===== src/rtl/i2c_codec_responder.sv =====
// WM8731-style I2C control-port target: ACKs address/data writes and mirrors them into a register file.
// Build option: define I2C_RESP_AUTOINC_EN to stream several address/data pairs in one transaction.
module i2c_codec_responder #(
  parameter logic [6:0] DEV_ADDR = 7'h1A,
  parameter int         NUM_REGS = 16
) (
  input  logic       i_clk,
  input  logic       i_rst,
  input  logic       i_scl,
  input  logic       i_sda,
  output logic       o_sda_oen,
  output logic       o_busy,
  output logic       o_wr_valid,
  output logic [6:0] o_wr_addr,
  output logic [8:0] o_wr_data,
  output logic       o_err,
  input  logic [3:0] i_rd_addr,
  output logic [8:0] o_rd_data,
  output logic [2:0] o_dbg_state
);

  typedef enum logic [2:0] {
    S_IDLE   = 3'd0,
    S_ADDR   = 3'd1,
    S_ACK_A  = 3'd2,
    S_BYTE0  = 3'd3,
    S_ACK_0  = 3'd4,
    S_BYTE1  = 3'd5,
    S_ACK_1  = 3'd6,
    S_IGNORE = 3'd7
  } state_e;

  localparam logic [7:0] NUM_REGS_W = 8'(NUM_REGS);

  logic       scl_meta_q, scl_q, scl_prev_q;
  logic       sda_meta_q, sda_q, sda_prev_q;
  state_e     state_q, state_d;
  logic [3:0] cnt_q, cnt_d;
  logic [7:0] shift_q, shift_d;
  logic [6:0] reg_addr_q, reg_addr_d;
  logic       data8_q, data8_d;
  logic       oen_q, oen_d;
  logic       busy_q, busy_d;
  logic       extra_q, extra_d;
  logic       wr_valid_q, wr_valid_d;
  logic [6:0] wr_addr_q, wr_addr_d;
  logic [8:0] wr_data_q, wr_data_d;
  logic       err_q, err_d;
  logic       commit;
  logic [8:0] regs_q [NUM_REGS];
  logic [8:0] rd_data_q;

  logic       scl_rise, scl_fall, start_det, stop_det;
  logic       is_shift, is_ack;
  logic [7:0] shifted;
  logic [3:0] cnt_inc;

  assign scl_rise  = scl_q & ~scl_prev_q;
  assign scl_fall  = ~scl_q & scl_prev_q;
  assign start_det = scl_q & scl_prev_q & sda_prev_q & ~sda_q;
  assign stop_det  = scl_q & scl_prev_q & ~sda_prev_q & sda_q;
  assign is_shift  = (state_q == S_ADDR) || (state_q == S_BYTE0) || (state_q == S_BYTE1);
  assign is_ack    = (state_q == S_ACK_A) || (state_q == S_ACK_0) || (state_q == S_ACK_1);
  assign shifted   = {shift_q[6:0], sda_q};
  assign cnt_inc   = cnt_q + 4'd1;

  // The SCL rise that precedes a START/STOP is itself counted as a bit, so a
  // single counted bit is not a partial byte; partial means two or more.
  always_comb begin
    state_d    = state_q;
    cnt_d      = cnt_q;
    shift_d    = shift_q;
    reg_addr_d = reg_addr_q;
    data8_d    = data8_q;
    oen_d      = oen_q;
    busy_d     = busy_q;
    extra_d    = extra_q;
    wr_valid_d = 1'b0;
    wr_addr_d  = wr_addr_q;
    wr_data_d  = wr_data_q;
    err_d      = 1'b0;
    commit     = 1'b0;
    if (stop_det) begin
      state_d = S_IDLE;
      busy_d  = 1'b0;
      oen_d   = 1'b0;
      cnt_d   = 4'd0;
      extra_d = 1'b0;
      err_d   = is_shift && (cnt_q >= 4'd2);
    end else if (start_det) begin
      state_d = S_ADDR;
      busy_d  = 1'b1;
      oen_d   = 1'b0;
      cnt_d   = 4'd0;
      extra_d = 1'b0;
      err_d   = busy_q && ((is_shift && (cnt_q >= 4'd2)) || is_ack);
    end else begin
      case (state_q)
        S_ADDR, S_BYTE0, S_BYTE1: begin
          if (scl_rise) begin
            shift_d = shifted;
            cnt_d   = cnt_inc;
            if (cnt_q == 4'd7) begin
              cnt_d = 4'd0;
              if (state_q == S_ADDR) begin
                state_d = (shifted == {DEV_ADDR, 1'b0}) ? S_ACK_A : S_IGNORE;
              end else if (state_q == S_BYTE0) begin
                reg_addr_d = shifted[7:1];
                data8_d    = shifted[0];
                state_d    = S_ACK_0;
              end else begin
                commit     = 1'b1;
                wr_valid_d = 1'b1;
                wr_addr_d  = reg_addr_q;
                wr_data_d  = {data8_q, shifted};
                state_d    = S_ACK_1;
              end
            end
          end
        end
        S_ACK_A, S_ACK_0, S_ACK_1: begin
          // First SCL fall starts driving ACK, the second ends the ACK slot.
          if (scl_fall) begin
            if (!oen_q) begin
              oen_d = 1'b1;
            end else begin
              oen_d = 1'b0;
              if (state_q == S_ACK_A) begin
                state_d = S_BYTE0;
              end else if (state_q == S_ACK_0) begin
                state_d = S_BYTE1;
              end else begin
`ifdef I2C_RESP_AUTOINC_EN
                state_d = S_BYTE0;
`else
                state_d = S_IGNORE;
                extra_d = 1'b1;
`endif
              end
            end
          end
        end
        S_IGNORE: begin
          // Frames of 9 clocks; bytes after a completed write are errors.
          if (scl_rise) begin
            cnt_d = (cnt_q == 4'd8) ? 4'd0 : cnt_inc;
            err_d = extra_q && (cnt_q == 4'd7);
          end
        end
        default: ;
      endcase
    end
  end

  always_ff @(posedge i_clk) begin
    if (i_rst) begin
      scl_meta_q <= 1'b1;
      scl_q      <= 1'b1;
      scl_prev_q <= 1'b1;
      sda_meta_q <= 1'b1;
      sda_q      <= 1'b1;
      sda_prev_q <= 1'b1;
      state_q    <= S_IDLE;
      cnt_q      <= 4'd0;
      shift_q    <= 8'd0;
      reg_addr_q <= 7'd0;
      data8_q    <= 1'b0;
      oen_q      <= 1'b0;
      busy_q     <= 1'b0;
      extra_q    <= 1'b0;
      wr_valid_q <= 1'b0;
      wr_addr_q  <= 7'd0;
      wr_data_q  <= 9'd0;
      err_q      <= 1'b0;
    end else begin
      scl_meta_q <= i_scl;
      scl_q      <= scl_meta_q;
      scl_prev_q <= scl_q;
      sda_meta_q <= i_sda;
      sda_q      <= sda_meta_q;
      sda_prev_q <= sda_q;
      state_q    <= state_d;
      cnt_q      <= cnt_d;
      shift_q    <= shift_d;
      reg_addr_q <= reg_addr_d;
      data8_q    <= data8_d;
      oen_q      <= oen_d;
      busy_q     <= busy_d;
      extra_q    <= extra_d;
      wr_valid_q <= wr_valid_d;
      wr_addr_q  <= wr_addr_d;
      wr_data_q  <= wr_data_d;
      err_q      <= err_d;
    end
  end

  // Register 0x0F is the codec reset register: writing it clears the file.
  always_ff @(posedge i_clk) begin
    if (i_rst) begin
      for (int i = 0; i < NUM_REGS; i++) regs_q[i] <= 9'd0;
      rd_data_q <= 9'd0;
    end else begin
      if (commit) begin
        if (reg_addr_q == 7'h0F) begin
          for (int i = 0; i < NUM_REGS; i++) regs_q[i] <= 9'd0;
        end else if ({1'b0, reg_addr_q} < NUM_REGS_W) begin
          regs_q[reg_addr_q[3:0]] <= wr_data_d;
        end
      end
      rd_data_q <= regs_q[i_rd_addr];
    end
  end

  assign o_sda_oen   = oen_q;
  assign o_busy      = busy_q;
  assign o_wr_valid  = wr_valid_q;
  assign o_wr_addr   = wr_addr_q;
  assign o_wr_data   = wr_data_q;
  assign o_err       = err_q;
  assign o_rd_data   = rd_data_q;
  assign o_dbg_state = state_q;

endmodule

===== config.mk =====
export PLATFORM = ihp-sg13g2
export DESIGN_NAME = i2c_codec_responder
export DESIGN_NICKNAME = d
export VERILOG_FILES = /design/src/rtl/i2c_codec_responder.sv
export SDC_FILE = /design/constraint.sdc
export NUM_CORES = 1
export LEC_CHECK = 0
export ABC_AREA = 1
export ABC_CLOCK_PERIOD_IN_PS = 2100
export BUFFER_PORTS_ARGS = -buffer_cell sg13g2_buf_2
export CAP_MARGIN = 20
export CORE_MARGIN = 20
export CORE_UTILIZATION = 45
export DETAILED_ROUTE_END_ITERATION = 6
export PLACE_DENSITY_LB_ADDON = 0.08
export SYNTH_ARGS = -nofsm -noshare
export SYNTH_HDL_FRONTEND = slang
export SYNTH_SLANG_ARGS = --single-unit

===== constraint.sdc =====
create_clock -name i_clk -period 2.1 [get_ports i_clk]
set_input_delay 0.105 -clock i_clk [delete_from_list [all_inputs] [get_ports i_clk]]
set_output_delay 0.105 -clock i_clk [all_outputs]
set_load 0.05 [all_outputs]

-- Yosys cells after proc, flatten, opt, wreduce, memory -nomap -nowiden
Memories as Yosys holds them, arrays and structs flattened. A register that Yosys moved wholly into a read port is not among the register bits.
Cells that the tools add are included.
- $add $sub $neg: 1
- $lt $le $gt $ge: 2
- equal/unequal tests: 20
- mux-type cells: 65
- bitwise gates (word level): 33
- reduce and logical (&&, ||, !) cells: 24
- operators by type and width (operator ; number):
    $mux W9 ; 24
    $mux W1 ; 25
    $mux W3 ; 7
    $mux W4 ; 5
    $or A1 B1 Y1 ; 16
    $reduce_and A5 Y1 ; 3
    $reduce_and A7 Y1 ; 2
    $eq A3 B3 Y1 const B ; 4
    $ne A3 B3 Y1 const B ; 4
    $ne A2 B2 Y1 const B ; 5
    $not A1 Y1 ; 10
    $reduce_or A3 Y1 ; 3
    $reduce_or A9 Y1 ; 1
    $eq A8 B6 Y1 const B ; 1
    $pmux W4 S2 ; 1
    $and A1 B1 Y1 ; 7
    $eq A7 B4 Y1 const B ; 1
    $lt A7 B5 Y1 const B ; 1
    $eq A3 B2 Y1 const B ; 2
    $pmux W3 S2 ; 1
    $logic_or A1 B1 Y1 ; 5
    $add A4 B1 Y4 const B ; 1
    $eq A4 B3 Y1 const B ; 1
    $eq A4 B4 Y1 const B ; 1
    10 further kinds ; 14
- register bits after elaboration: 49
- bits in writable memories: 144
- input bits: 8
- output and inout port bits: 32
- word-level logic and storage cells: 165
- memories: 1
- memories (name ; depth ; width ; rd ports ; clocked after Yosys merged registers in ; wr ports ; RTL line ; source):
    regs_q ; 16 ; 9 ; 1 ; 1 ; 16 ; 50 ; logic [8:0] regs_q [NUM_REGS];

-- Logic depth before layout (Yosys ltp)
Gate-level depths: netlist of run 1.
- word-level depth: 13
- gate-level depth with buffers: 12

-- Worst setup path after synthesis of run 1
OpenSTA, ideal clock, no wires.
- kind: reg-to-reg
- start: register state_q[2], in the netlist o_dbg_state[2]
- end: memory regs_q[0][7]
- library setup time: 0.118 ns
- data arrival time: 1.296 ns
- data required time: 1.982 ns
- setup slack: 0.686 ns
- cell stages (with the launch flop): 13
- buffers on the path: 3
- clock period less this slack: 1.414 ns
- cell sequence: dfrbpq_1 buf_8 inv_1 nor2_2 nor2b_1 nand2_2 nor2_2 inv_4 nor2b_2 buf_8 buf_8 nand3_1 nand2_1
- RTL lines (element ; RTL line ; source):
    start: declaration ; 37 ; state_e state_q, state_d;
    start signal: assignment ; 182 ; state_q <= state_d;
    end: declaration ; 50 ;

==> results of run 1 <==
[cell families (layout without fill, tap and decap cells)]
kind of cell,after synthesis,count (layout)
AND/OR/NAND/NOR,636,636
AO/OA/AOI/OAI,188,188
buffers and inverters,186,320
flip-flops,193,193
other,1,193
[worst register-to-register path, stage by stage, from the launching register on]
cell and delay, ns:
dfrbpq_1 0.21, nand2_2 0.09, nor3_2 0.17, nand2_2 0.17, inv_2 0.09, buf_1 0.18
nand2_1 0.12, nand2_2 0.14, buf_1 0.28, nand3_1 0.14, nand2_1 0.06
[placed cells by master (no fill, tap or decap)]
master / instances
inv_1: 73
buf_16: 16
nor3_2: 1
buf_8: 33
a21o_1: 3
nor2_2: 2
nor2b_1: 4
nand2_2: 11
nor2_1: 42
nand3b_1: 14
nor3_1: 13
o21ai_1: 89
nand2b_1: 28
dlygate4sd3_1: 4
dfrbpq_1: 193
and2_1: 3
inv_4: 1
nand3_1: 317
nor4_1: 1
a21oi_1: 95
nor2b_2: 3
tiehi: 193
buf_1: 147
a21oi_2: 1
inv_2: 2
buf_2: 44
nand4_1: 1
nand2_1: 196
[path summary, 6_finish.rpt]
kind | cells after the start | endpoint | from | slack, ns
setup / recovery | 10 | regs_q[4][7] | cnt_q[1] | 0.35
hold / removal | 6 | o_rd_data[6] | i_rd_addr[1] | 0.21
setup reg to reg | 10 | regs_q[4][7] | cnt_q[1] | 0.35
hold reg to reg | 1 | scl_q | scl_meta_q | 0.27
[sequential cells by signal, indices dropped and copies added, names as in the netlist, 3 cells and up]
register     cells
cnt_q            4
o_dbg_state      3
o_rd_data        9
o_wr_addr        7
o_wr_data        9
reg_addr_q       7
regs_q         135
shift_q          7
[cell type report]
| type | instances | area [µm²] |
|---|---|---|
| inverters | 75 | 417 |
| flip-flops and latches | 193 | 9450 |
| repair buffers | 195 | 1530 |
| clock inverters | 1 | 5.44 |
| tie cells | 193 | 1400 |
| multi-input cells | 824 | 7160 |
| clock buffers | 49 | 1500 |
| fillers | 2320 | 18200 |
[report_power, final]
| part | switching [W] | internal [W] |
|---|---|---|
| clock | 0.00114 | 0.00226 |
| sequential | 0.00000464 | 0.00499 |
| combinational | 0.000215 | 0.0000746 |
[stage by stage]
step                      util, %  hold slack (ns)  std cells
after floorplan                 -            0.202       1396
after global placement       50.2            0.258       1476
after detailed placement     50.2            0.264       1476
after CTS                    54.2            0.214       1530
after global routing         54.2            0.231       1530
final                        54.2            0.215       1530
[metal layers]
layer / wire (µm) / part of all wire, % / vias up
Metal5: 26 / 0.068 / -
Metal4: 1030 / 2.7 / 6
Metal3: 17700 / 46 / 157
Metal2: 19400 / 51 / 3893
Metal1: - / - / 4645
[repair_timing]
action,in CTS,in global routing
endpoints found under the hold margin,10,0
setup buffers,0,0
hold buffers,4,0
==> run metrics, run 1 <==
# DRC 0; worst path bufs/invs 3; CTS max path bufs 3; peak supply drop 7900 µV; crit path time final around 1.8 ns; gr ovfl total 0; Critical Path End Type flop; first-pass GRT wire length 60000 µm; share of cells above drive strength 1 between 7 and 8%; Wirelength per Cell around 25 µm; Crit Path Category flop to flop; Largest stage delay, worst path 0.28 ns; maxcap violations 0; simple-gate share of the synthesized area around 30%; Root Buffer buf_8; ANT cells 0; Synth area leaders dfrbpq_1 (52%), nand3_1 (16%), nand2_1 (7.8%); Crit path top cell by count nand2_2; Cell Area, Synth between 15000 and 20000 µm²; CTS tree done; post-CTS sizing 0; Num CTS Buffers 49; max-fanout violation count 1; clock sinks about 190; setup_tns 0 ns; Core Footprint about 40000 µm²; initial antenna violation count 0; DRT iter0 DRCs 360; routing usage on Metal4 less than 1%; routability cong. approximately 0.5; vias in the first global route about 9000; status finished with violations; slowest CP cell buf_1; fin. max-slew vios 0; xor-xnor portion of the synthesized cell area 0%; Compound-Gate Fraction of Synth Area 9.39%; top-count cell post-synth nand3_1; Setup WS pre-CTS roughly 0.32 ns; Critical Path, Cell by Cell nand2_2 -> nor3_2 -> nand2_2 -> inv_2 -> buf_1 -> nand2_1 -> nand2_2 -> buf_1 -> nand3_1 -> nand2_1; Ys Warns 1; Overall Power between 0.008 and 0.009 W; post-synthesis sequential area ratio 51.6%; top cells by count, synth nand3_1 (317), nand2_1 (196), dfrbpq_1 (193), a21oi_1 (95), o21ai_1 (89); H-tree level count 5; largest area contributor in the netlist dfrbpq_1; fin crit share roughly 84%; largest net degree at the start of global routing 17; drt first pass iters 5; port bufs 39; cell area power density around 400 nW/µm²; Metal3 GRT Util ~15%; vias about 8700; leakage 1220 nW; die area just under 60000 µm²; die height about 240 µm; RSZ-0062 raised after global routing false; die width roughly 240 µm; Clock Skew about 0.0064 ns; DP Area between 15000 and 20000 µm²; vias per cell around 5.7; largest family of logic cells by synthesized area simple AND/OR/NAND/NOR gates; mux cell area share after synthesis 0%; WL final about 38000 µm; Post-DP HPWL between 20000 and 30000 µm; synth unique cells 27; FF+latch count, synth a little under 200; Hold Vio Cnt, Final 0; GRT Overall Usage under 10%; CP top delay family simple AND/OR/NAND/NOR gates; Clock transition at path regs around 0.03 ns; Slew HR 83.3%; Setup crit start kind flop; Final setup viols 0; NumNets Final roughly 1500; num ports 40; Metal2 Use GR around a fifth; Syn-to-layout area delta 17.1%; Worst Setup Slack, final between 0.3 and 0.4 ns; post-route antenna net violation count 0; Hold Crit Class input port to flop; Finished Cell Area ~21000 µm²; top cell type's share of synthesized area around half; FP Rows 52; critical path peak fanout 8; failing checks max-fanout violations; top_reg_cell synth dfrbpq_1; Post-Syn Instances 1204; n_taps 0; Fmax approximately 0.57 GHz; crit path DAT 2.01 ns; Mean Syn Cell Area between 15 and 20 µm²; Req. time, crit path ~2.4 ns; busiest layer in global routing Metal2; worst skew pair latency 0.38 ns; Starting Density a little under half; Worst Tran Pin Value roughly 0.42 ns
(Power assumes the default switching activity.)
==> inputs of run 2 (changes only) <==
--- a/config.mk
+++ b/config.mk
@@ -6,7 +6,7 @@
 export NUM_CORES = 1
 export LEC_CHECK = 0
 export ABC_AREA = 1
-export ABC_CLOCK_PERIOD_IN_PS = 2100
+export ABC_CLOCK_PERIOD_IN_PS = 1500
 export BUFFER_PORTS_ARGS = -buffer_cell sg13g2_buf_2
 export CAP_MARGIN = 20
 export CORE_MARGIN = 20
==> constraint.sdc (replaced) <==
create_clock -name i_clk -period 1.5 [get_ports i_clk]
set_input_delay 0.075 -clock i_clk [delete_from_list [all_inputs] [get_ports i_clk]]
set_output_delay 0.075 -clock i_clk [all_outputs]
set_load 0.05 [all_outputs]
==> run metrics, run 2 (same netlist as run 1, synthesis figures left out) <==
failing checks max-fanout violations; most flop-heavy register regs_q; Clock Skew 0.00669 ns (+0.000245 ns); Req. time, crit path 1.75 ns (-0.60 ns); Clock transition at path regs 0.03 ns (about the same); H-tree level count 5 (unchanged); Hold Crit Class input port to flop; worst skew pair latency 0.37 ns (about the same); Setup crit start kind flop; Num CTS Buffers 49 (unchanged); WL final 38900 µm (+2.0%); Worst Tran Pin Value 0.453 ns (+0.0349 ns); fin. max-slew vios 0 (unchanged); leakage 1190 nW (-2.3%); crit path time final 1.38 ns (-0.372 ns); GRT Overall Usage 8.94% (+0.15 points); Root Buffer buf_8; DRT iter0 DRCs 395 (+9.7%); first-pass GRT wire length 60700 µm (+1.3%); slowest CP cell dfrbpq_1; Core Footprint 39600 µm² (unchanged); Wirelength per Cell 24.7 µm (-0.87%); commonest non-fill, non-tap cell in the layout nand3_1; Syn-to-layout area delta 20.6%; Slew HR 82.0% (-1.4 points); status finished with violations; n_taps 0 (unchanged); post-route antenna net violation count 0 (unchanged); NumNets Final 1583 (+2.9%); Final setup viols 0 (unchanged); CTS tree done; vias in the first global route 9128 (+0.32%); Final Util 55.8% (+1.6 points); clock sinks 193 (unchanged); # DRC 0 (unchanged); die area 58500 µm² (unchanged); peak supply drop 10800 µV (+36%); Critical Path End Type flop; Crit Path Category flop to flop; Critical Path, Cell by Cell nand2_2 -> nor3_2 -> nand2_2 -> nor2_2 -> buf_8 -> buf_1 -> nand3_1 -> buf_1 -> nand3_1 -> nand2_1; critical path peak fanout 8 (unchanged); max-fanout violation count 1 (unchanged); die height 242 µm (unchanged); maxcap violations 0 (unchanged); CTS max path bufs 3 (unchanged); most frequent cells in the layout nand3_1 (317), nand2_1 (196), dfrbpq_1 (193), tiehi (193), buf_1 (130); initial antenna violation count 0 (unchanged); RSZ-0062 raised after global routing true; placed cells 1510 (+2.3%); cell area power density 550 nW/µm² (+36%); gr ovfl total 0 (unchanged); Starting Density 46.3% (unchanged); number of flip-flops under the largest register name 135 (unchanged); Largest stage delay, worst path 0.21 ns (-0.07 ns); largest net degree at the start of global routing 17 (unchanged); vias 8859 (+1.8%); CP top delay family simple AND/OR/NAND/NOR gates; Fmax 0.724 GHz (+27%); die width 242 µm (unchanged); ANT cells 0 (unchanged); drt first pass iters 5 (unchanged); FP Rows 52 (unchanged); fin crit share 92.1% (+8.6 points); routability cong. 0.492 (+0.90%); final std cells w/o fill 1574 (+2.9%); share of cells above drive strength 1 11.1% (+3.7 points); num ports 40 (unchanged); vias per cell 5.63 (-1.0%); worst path bufs/invs 3 (unchanged); Post-DP HPWL 29900 µm (+1.5%); crit path DAT 1.64 ns (-0.37 ns); setup_tns 0 ns (unchanged); Hold Vio Cnt, Final 0 (unchanged); port bufs 39 (unchanged)
-- run 2: path summary, 6_finish.rpt --
| path | from | to | slack [ns] | cells after the start |
|---|---|---|---|---|
| setup / recovery | cnt_q[1] | regs_q[9][7] | 0.12 | 10 |
| hold / removal | i_rd_addr[2] | o_rd_data[0] | 0.17 | 5 |
| setup reg to reg | cnt_q[1] | regs_q[9][7] | 0.12 | 10 |
| hold reg to reg | scl_meta_q | scl_q | 0.27 | 1 |
-- run 2: tightest hold or removal path: stages --
cell	delay, ns
buf_2	0.11
o21ai_1	0.12
o21ai_1	0.07
a21oi_1	0.08
nor2_1	0.05
-- run 2: timing repair --
action / 4_1_cts / 5_1_grt
endpoints found under the hold margin: 9 / 0
hold buffers: 4 / 0
setup buffers: 0 / 10
gates resized for setup: 0 / 15
setup endpoints to repair: 0 / 115
-- run 2: metrics by stage --
stage / total power, W / setup WS [ns] / hold slack [ns] / instance area, µm²
after floorplan: 0.00732 / 0.0859 / 0.172 / 19700
after global placement: 0.00745 / 0.0367 / 0.236 / 20400
after detailed placement: 0.00745 / 0.0253 / 0.238 / 20400
after CTS: 0.0122 / 0.0187 / 0.139 / 22000
after global routing: 0.0125 / -0.0257 / 0.177 / 22100
final: 0.0122 / 0.118 / 0.172 / 22100
-- run 2: final cells by class --
cell class | instances | area (µm²)
repair buffers | 239 | 2180
clock buffers | 49 | 1500
clock inverters | 1 | 5.44
flip-flops and latches | 193 | 9450
fillers | 2296 | 17500
multi-input cells | 824 | 7160
tie cells | 193 | 1400
inverters | 75 | 417
-- run 2: routing by layer --
metal	global-route usage [%]	routed length (µm)
Metal3	14.3	17100
Metal2	22.3	20800
Metal4	0.0523	1030
Metal5	0	20
-- run 2: where the power goes --
group / total [W] / switching, W / internal (W)
clock: 0.00476 / 0.00159 / 0.00317
combinational: 0.000417 / 0.000301 / 0.000115
sequential: 0.00699 / 0.00000632 / 0.00698
==> inputs of run 3 (changes only) <==
--- a/config.mk
+++ b/config.mk
@@ -6,11 +6,12 @@
 export NUM_CORES = 1
 export LEC_CHECK = 0
 export ABC_AREA = 1
-export ABC_CLOCK_PERIOD_IN_PS = 1500
+export ABC_CLOCK_PERIOD_IN_PS = 1700
 export BUFFER_PORTS_ARGS = -buffer_cell sg13g2_buf_2
 export CAP_MARGIN = 20
+export CORE_ASPECT_RATIO = 1.5
 export CORE_MARGIN = 20
-export CORE_UTILIZATION = 45
+export CORE_UTILIZATION = 55
 export DETAILED_ROUTE_END_ITERATION = 6
 export PLACE_DENSITY_LB_ADDON = 0.08
 export SYNTH_ARGS = -nofsm -noshare
==> constraint.sdc (replaced) <==
create_clock -name i_clk -period 1.7 [get_ports i_clk]
set_input_delay 0.085 -clock i_clk [delete_from_list [all_inputs] [get_ports i_clk]]
set_output_delay 0.085 -clock i_clk [all_outputs]
set_load 0.05 [all_outputs]
==> run metrics, run 3 (same netlist as run 1, synthesis figures left out) <==
drt first pass iters 5 (unchanged); max-fanout violation count 1 (unchanged); most flop-heavy register regs_q; Hold Vio Cnt, Final 0 (unchanged); Critical Path End Type flop; Crit Path Category flop to flop; status finished with violations; Root Buffer buf_8; area of the multi-input gates 7160 µm² (about the same); Worst Tran Pin Value 0.417 ns (-0.0352 ns); port bufs 39 (unchanged); Slew HR 83.4% (+1.4 points); DRT iter0 DRCs 661 (+67%); Setup crit end regs_q[7][3]; n_taps 0 (unchanged); critical path peak fanout 8 (unchanged); die width 189 µm (-22%); NumNets Final 1562 (-1.3%); worst skew pair latency 0.37 ns (about the same); ANT cells 0 (unchanged); GRT Overall Usage 10.7% (+1.7 points); FP Rows 58 (+12%); crit path DAT 1.79 ns (+0.15 ns); Worst R2R End regs_q[7][3]; WL final 39200 µm (+0.78%); setup_tns 0 ns (unchanged); Syn-to-layout area delta 19.4%; crit path time final 1.54 ns (+0.160 ns); CTS max path bufs 3 (unchanged); Req. time, crit path 1.95 ns (+0.20 ns); die height 264 µm (+9.0%); clock sinks 193 (unchanged); H-tree level count 5 (unchanged); Clock transition at path regs 0.03 ns (about the same); Core Footprint 32600 µm² (-18%); gr ovfl total 0 (unchanged); # DRC 0 (unchanged); RR Startpoint cnt_q[0]; maxcap violations 0 (unchanged); Worst R2R Path Depth 10 (unchanged); Overall Power 0.0107 W (-12%); Final setup viols 0 (unchanged); CTS tree done; Seq. cell area 9450 µm² (unchanged); vias 9201 (+3.9%); hold slack 0.0441 ns (-0.128 ns); Starting Density 56.2% (+9.9 points); Setup crit start kind flop; Num CTS Buffers 49 (unchanged); routability cong. 0.514 (+4.6%); Clock Skew 0.00649 ns (-0.000198 ns); largest net degree at the start of global routing 17 (unchanged); vias per cell 5.92 (+5.3%); fin crit share 90.7% (-1.4 points); vias in the first global route 9009 (-1.3%); RSZ-0062 raised after global routing false; fin. max-slew vios 0 (unchanged); Wirelength per Cell 25.3 µm (+2.1%); initial antenna violation count 0 (unchanged); # fillers 1678 (-27%); most frequent cells in the layout nand3_1 (317), nand2_1 (196), dfrbpq_1 (193), tiehi (193), buf_1 (126); peak supply drop 9160 µV (-15%); first-pass GRT wire length 61200 µm (+0.73%); commonest non-fill, non-tap cell in the layout nand3_1; Hold Crit Class input port to flop; number of flip-flops under the largest register name 135 (unchanged); cell area power density 489 nW/µm² (-11%); leakage 778 nW (-35%); Post-DP HPWL 30300 µm (+1.2%); failing checks max-fanout violations; die area 49900 µm² (-15%); Fmax 0.649 GHz (-10%); crit path launch cnt_q[0]; reg2reg setup slack 0.16 ns (+0.04 ns); num ports 40 (unchanged); share of cells above drive strength 1 10.3% (-0.82 points); post-route antenna net violation count 0 (unchanged)
[run 3: area by class of cell]
cell class / count / area share [%]
inverters: 75 / 1.91
clock inverters: 1 / 0.0249
clock buffers: 49 / 6.87
flip-flops and latches: 193 / 43.2
tie cells: 193 / 6.40
multi-input cells: 824 / 32.7
repair buffers: 218 / 8.93
[run 3: report_power, final]
group / switching (W) / internal, W
Clock: 0.00139 / 0.00279
Combinational: 0.000272 / 0.000101
Sequential: 0.00000597 / 0.00616
Total: 0.00166 / 0.00905
[run 3: metal layers]
layer   up-vias  routed length [µm]  global-route usage (%)
Metal4        4                2620                   0.557
Metal1     4703                   -                       -
Metal2     4147               21600                    29.7
Metal3      347               15100                    14.4
Metal5        -                  15                       0
[run 3: how the worst min path moves through the flow]
| stage | startpoint | end | slack (ns) | cells after the start |
|---|---|---|---|---|
| floorplan | i_scl | scl_meta_q | 0.18 | 1 |
| global placement | i_scl | scl_meta_q | 0.25 | 2 |
| detailed placement | i_sda | sda_meta_q | 0.25 | 2 |
| CTS | i_rst | o_wr_data[1] | 0.02 | 3 |
| global route | i_rst | o_wr_data[1] | 0.04 | 3 |
| finish | i_rst | o_wr_data[1] | 0.04 | 3 |
[run 3: worst max-delay path: stages (launching register included)]
cell	delay [ns]
dfrbpq_1	0.21
nand2_2	0.08
nor3_2	0.14
nand2_2	0.16
nor2_2	0.17
buf_2	0.17
buf_2	0.11
nand3_1	0.10
buf_2	0.15
nand3_1	0.06
nand2_1	0.06
[run 3: timing repair]
| item | 4_1_cts | 5_1_grt |
|---|---|---|
| setup buffers | 0 | 7 |
| hold buffers | 3 | 0 |
| endpoints found under the hold margin | 3 | 0 |
| endpoints found under the setup margin | 0 | 107 |
| resized for setup | 0 | 9 |
[run 3: per-stage QoR]
stage               utilization, %  worst slack [ns]  instance area [µm²]  cells
floorplan                        -             0.286                19700   1396
global placement              62.0            0.0632                20200   1493
detailed placement            62.0            0.0570                20200   1493
CTS                           66.8            0.0420                21800   1546
global route                  67.1            0.0121                21900   1553
finish                        67.1             0.158                21900   1553
